$ cat config.mk
export PLATFORM = asap7
export DESIGN_NAME = mult_acc_ctrl
export DESIGN_NICKNAME = d
export VERILOG_FILES = /design/src/rtl/alu_pkg.sv /design/src/rtl/mult_acc_add.sv /design/src/rtl/mult_acc_ctrl.sv
export SDC_FILE = /design/constraint.sdc
export NUM_CORES = 1
export LEC_CHECK = 0
export BUFFER_PORTS_ARGS = -buffer_cell BUFx4_ASAP7_75t_R
export CORE_MARGIN = 1
export CORE_UTILIZATION = 60
export CORNER = BC
export CTS_CLUSTER_DIAMETER = 30
export DETAILED_ROUTE_END_ITERATION = 7
export PLACE_DENSITY_LB_ADDON = 0.05
export SLEW_MARGIN = 0
export SYNTH_ARGS = -nofsm -noshare
export SYNTH_HDL_FRONTEND = slang
export SYNTH_SLANG_ARGS = --single-unit
$ cat constraint.sdc
# times in ps, capacitances in fF
create_clock -name clk -period 429 [get_ports clk]
set_input_delay 42.9 -clock clk [delete_from_list [all_inputs] [get_ports clk]]
set_output_delay 42.9 -clock clk [all_outputs]
set_load 0.5 [all_outputs]
$ cat src/rtl/alu_pkg.sv
// Shared ALU definitions: the multiplier datapath width and the mult_acc_ctrl FSM state encoding.
package alu_pkg;

  localparam int unsigned DW_DEF = 8;

  typedef enum logic [1:0] {
    StIdle = 2'd0,
    StMul  = 2'd1,
    StAcc  = 2'd2,
    StDone = 2'd3
  } mac_state_e;

endpackage

$ cat src/rtl/mult_acc_add.sv
// Accumulator adder with carry-out. Saturates on carry when MULT_ACC_SAT_EN is defined,
// otherwise wraps modulo 2^ACCW.
module mult_acc_add #(
  parameter int unsigned ACCW = 12
) (
  input  logic [ACCW-1:0] i_acc,
  input  logic [ACCW-1:0] i_prod,
  output logic [ACCW-1:0] o_sum,
  output logic            o_carry
);

  logic [ACCW:0] w_full;

  assign w_full  = {1'b0, i_acc} + {1'b0, i_prod};
  assign o_carry = w_full[ACCW];

`ifdef MULT_ACC_SAT_EN
  assign o_sum = o_carry ? {ACCW{1'b1}} : w_full[ACCW-1:0];
`else
  assign o_sum = w_full[ACCW-1:0];
`endif

endmodule

$ cat src/rtl/mult_acc_ctrl.sv
// Sequences operand pairs onto the external MULT unit and accumulates its products into one
// result per transaction. Saturating accumulation is selected with MULT_ACC_SAT_EN.
module mult_acc_ctrl
  import alu_pkg::*;
#(
  parameter int unsigned DW      = DW_DEF,
  parameter int unsigned ACCW    = 12,
  parameter int unsigned CNTW    = 8,
  parameter int unsigned MAX_CNT = 255
) (
  input  logic            clk,
  input  logic            rst_n,
  input  logic            clr,
  input  logic            in_valid,
  output logic            in_ready,
  input  logic [DW-1:0]   in_a,
  input  logic [DW-1:0]   in_b,
  input  logic            in_last,
  output logic [DW-1:0]   mult_a,
  output logic [DW-1:0]   mult_b,
  input  logic [DW-1:0]   mult_c,
  output logic            out_valid,
  input  logic            out_ready,
  output logic [ACCW-1:0] out_acc,
  output logic [CNTW-1:0] out_count,
  output logic            out_ovf
);

  mac_state_e      r_state, w_state_next;
  logic            r_last;
  logic [ACCW-1:0] r_prod, r_acc;
  logic [CNTW-1:0] r_cnt;
  logic            r_ovf;
  logic [DW-1:0]   r_mult_a, r_mult_b;

  logic [ACCW-1:0] w_sum;
  logic            w_carry;
  logic [CNTW-1:0] w_cnt_inc;
  logic            w_hs_in;

  assign w_cnt_inc = r_cnt + 1'b1;
  assign w_hs_in   = (r_state == StIdle) && in_valid;

  mult_acc_add #(
    .ACCW (ACCW)
  ) u_add (
    .i_acc   (r_acc),
    .i_prod  (r_prod),
    .o_sum   (w_sum),
    .o_carry (w_carry)
  );

  always_ff @(posedge clk or negedge rst_n) begin
    if (!rst_n) begin
      r_state <= StIdle;
    end else begin
      r_state <= w_state_next;
    end
  end

  always_comb begin
    w_state_next = r_state;
    if (clr) begin
      w_state_next = StIdle;
    end else begin
      unique case (r_state)
        StIdle: if (in_valid) w_state_next = StMul;
        StMul:  w_state_next = StAcc;
        StAcc:  w_state_next = (r_last || (w_cnt_inc == CNTW'(MAX_CNT))) ? StDone : StIdle;
        StDone: if (out_ready) w_state_next = StIdle;
        default: w_state_next = StIdle;
      endcase
    end
  end

  always_comb begin
    in_ready  = (r_state == StIdle);
    out_valid = (r_state == StDone);
  end

  always_ff @(posedge clk or negedge rst_n) begin
    if (!rst_n) begin
      r_mult_a <= '0;
      r_mult_b <= '0;
      r_last   <= 1'b0;
      r_prod   <= '0;
      r_acc    <= '0;
      r_cnt    <= '0;
      r_ovf    <= 1'b0;
    end else if (clr) begin
      r_mult_a <= '0;
      r_mult_b <= '0;
      r_prod   <= '0;
      r_acc    <= '0;
      r_cnt    <= '0;
      r_ovf    <= 1'b0;
    end else begin
      if (w_hs_in) begin
        r_mult_a <= in_a;
        r_mult_b <= in_b;
        r_last   <= in_last;
      end
      // MULT has had a full cycle since the operands were registered.
      if (r_state == StMul) begin
        r_prod <= ACCW'(mult_c);
      end
      if (r_state == StAcc) begin
        r_acc <= w_sum;
        r_cnt <= w_cnt_inc;
        r_ovf <= r_ovf | w_carry;
      end
      if ((r_state == StDone) && out_ready) begin
        r_acc <= '0;
        r_cnt <= '0;
        r_ovf <= 1'b0;
      end
    end
  end

  assign mult_a    = r_mult_a;
  assign mult_b    = r_mult_b;
  assign out_acc   = r_acc;
  assign out_count = r_cnt;
  assign out_ovf   = r_ovf;

endmodule

==> results.sh <==
export IMPL_dr_total_vias=3023
export IMPL_grt_max_degree=49
export IMPL_hold_buffers=0
export IMPL_ioPinCount=69
export IMPL_crit_type="flop to flop"
export IMPL_multi_input_area_um2=20.47
export IMPL_hold_class="primary input to asynchronous set/reset pin"
export IMPL_hold_viol_final=0
export IMPL_maxCapViolCount=0
export IMPL_numCtsBuffers=5
export IMPL_synthTopCellsByCount="DFFASRHQNx1 (48), INVx1 (43), AO21x1 (23)"
export IMPL_postCtsSetupRepairBufs=0
export IMPL_tightest_slew_ps=107.2
export IMPL_synth_cell_types=40
export IMPL_dpl_cell_area_um2=51.45
export IMPL_crit_arrival_ps=272
export IMPL_ys_flop_type="DFFASRHQNx1"
export IMPL_fin_hold_ws_ps=7.293
export IMPL_avgSynthCellArea_um2=0.1459
export IMPL_finalCritPeriodShare_pct=56.60
export IMPL_cts_tree="built"
export IMPL_cts_resized=0
export IMPL_seq_area_um2=18.20
export IMPL_grt_pass1_vias=2919
export IMPL_yosys_area_top_type_share_pct=41.98
export IMPL_h_tree_depth=2
export IMPL_grt_use_total_pct=9.019
export IMPL_wl_m4_um=95
export IMPL_drc=0
export IMPL_clk_path_buf_depth=2
export IMPL_drive_gt1_share_pct=35.10
export IMPL_leakage_uw=0.02578
export IMPL_dp_cells=450
export IMPL_root_buffer="BUFx2"
export IMPL_dieArea_um2=110.2
export IMPL_fin_crit_ps=242.8
export IMPL_ys_warn_count=1
export IMPL_fin_cells=458
export IMPL_clock_sinks=48
export IMPL_worst_slew_margin_rel_pct=66.49
export IMPL_ys_top_cells_by_area="DFFASRHQNx1 (42%), AO22x1 (4.8%), AO21x1 (4.6%)"
export IMPL_wirelength_um=786
export IMPL_place_gp_congestion=0.5318
export IMPL_critical_path_max_fanout=6
export IMPL_start_util_pct=61.48
export IMPL_yosysMostFrequentCell="DFFASRHQNx1"
export IMPL_wl_m3_um=378
export IMPL_clk_latency_ps=42
export IMPL_antenna_cells=0
export IMPL_fp_coreArea_um2=70.51
export IMPL_synthArstFlopShare_pct=100.0
export IMPL_via_per_inst=6.600
export IMPL_grt_pass1_wl_um=1303
export IMPL_cts_clk_slew_worst_paths_ps=32
export IMPL_synth_seq_cells=48
export IMPL_required_ps=458
export IMPL_fin_nets=426
export IMPL_synth_area_um2=43.35
export IMPL_grt_overflow=0
export IMPL_rsz0062_at_grt="false"
export IMPL_drt_m2_wl_um=282
export IMPL_synth_top_cell_by_area="DFFASRHQNx1"
export IMPL_setup_violations_final=0
export IMPL_die_x_um=10.50
export IMPL_dp_hpwl_um=603.2
export IMPL_fmax_mhz=4118
export IMPL_portBuffers=68
export IMPL_rows=31
export IMPL_cp_end_kind="flop"
export IMPL_ant_nets=0
export IMPL_netlist_instances=297
export IMPL_nFillCells=394
export IMPL_setup_tns_ps=0
export IMPL_die_h_um=10.50
export IMPL_yosysSeqAreaShare_pct=41.98
export IMPL_wl_per_cell_um=1.716
export IMPL_maxSlewViolCount=0
export IMPL_dr_pass1_iters=3
export IMPL_ir_worst_vdd_mv=2.478
export IMPL_fin_area_um2=52.20
export IMPL_start_kind="flop"
export IMPL_drt_iter0_markers=75
export IMPL_skew_ps=5.188
export IMPL_syn2layout_area_growth_pct=20.42
export IMPL_p_per_area_nw_per_um2=6888
export IMPL_status="finished, final reports clean"
-- worst max-delay path, stage by stage (launching register included) --
cell and delay (ps):
DFFASRHQNx1 64, NOR2x1 16, FAx1 23, MAJx2 27, OA221x2 27, AO211x2 21
AO21x1 17, XNOR2x2 20, AND2x2 14
-- path summary, 6_finish.rpt --
check	from	to	slack (ps)	cells past startpoint
worst max-delay path	out_acc[0]	out_acc[10]	186	8
worst min-delay path	rst_n	out_ovf	7	1
worst max register to register	out_acc[0]	out_acc[10]	186	8
worst min register to register	out_acc[1]	out_acc[1]	41	1
max in group asynchronous	rst_n	out_acc[4]	388	1
min in group clk	clr	r_state[1]	12	2
-- layer usage --
layer | share of wire, % | vias up | GRT usage, %
M7 | 0 | - | 0
M6 | 0 | 0 | 0
M5 | 3.8 | 2 | 2.524
M4 | 12 | 36 | 4.849
M3 | 48 | 175 | 17.69
M2 | 36 | 1654 | 19.29
M1 | - | 1156 | -
-- cell type report --
cell class	count	share of cell area [%]
sequential	48	34.86
timing repair buffer	68	13.30
inverter	44	3.715
tap	62	3.464
multi-input combinational	180	39.22
tie	48	4.022
clock inverter	1	0.1397
clock buffer	7	1.285
-- flip-flops by register name (all words and copies together), names as in the netlist --
| signal | cells |
|---|---|
| out_acc | 12 |
| mult_a | 8 |
| mult_b | 8 |
| out_count | 8 |
| r_prod | 8 |
| r_state | 2 |
| out_ovf | 1 |
| r_last | 1 |
-- kinds of logic (layout without fill, tap and decap cells) --
family / after synthesis / after routing / share of synthesized area [%]
AO/OA/AOI/OAI: 96 / 96 / 26.94
adder cells (fa/ha/maj): 4 / 4 / 1.379
AND/OR/NAND/NOR: 68 / 68 / 14.43
buffers and inverters: 68 / 120 / 10.70
other: 1 / 48 / 0.1009
XOR/XNOR: 12 / 12 / 4.474
flip-flops: 48 / 48 / 41.98
-- cell usage in the layout, fill, tap and decap left out, types with 2 or more instances in the layout --
cell type and n:
BUFx4 68, DFFASRHQNx1 48, TIEHIx1 48, INVx1 43
AO21x1 23, AO22x1 16, NAND2x1 13, OA211x2 13
AND2x2 12, NOR2x1 11, OAI21x1 10, XNOR2x2 9
OR3x1 8, OA21x2 8, AOI21x1 8, AND3x1 6
BUFx2 6, OR5x1 5, OR2x2 5, OR4x1 4
OA31x2 4, AOI211x1 4, OAI22x1 3, AND4x1 3
MAJx2 3, XOR2x2 2
-- stage by stage --
stage / util (%) / setup slack [ps] / power (µW)
detailed placement: 72.97 / 192.4 / 272.8
CTS: 74.03 / 187.5 / 360.0
global route: 74.03 / 179.1 / 371.0
finish: 74.03 / 186.2 / 359.5
floorplan: - / 208.4 / 252.6
global placement: 72.97 / 196.7 / 271.1
-- report_power, final --
part           leakage (µW)  switching (µW)  internal [µW]
sequential          0.00496            27.1            126
combinational        0.0203            49.2           67.3
clock              0.000538            54.1           36.1
Power figures use the tool's default switching activity.
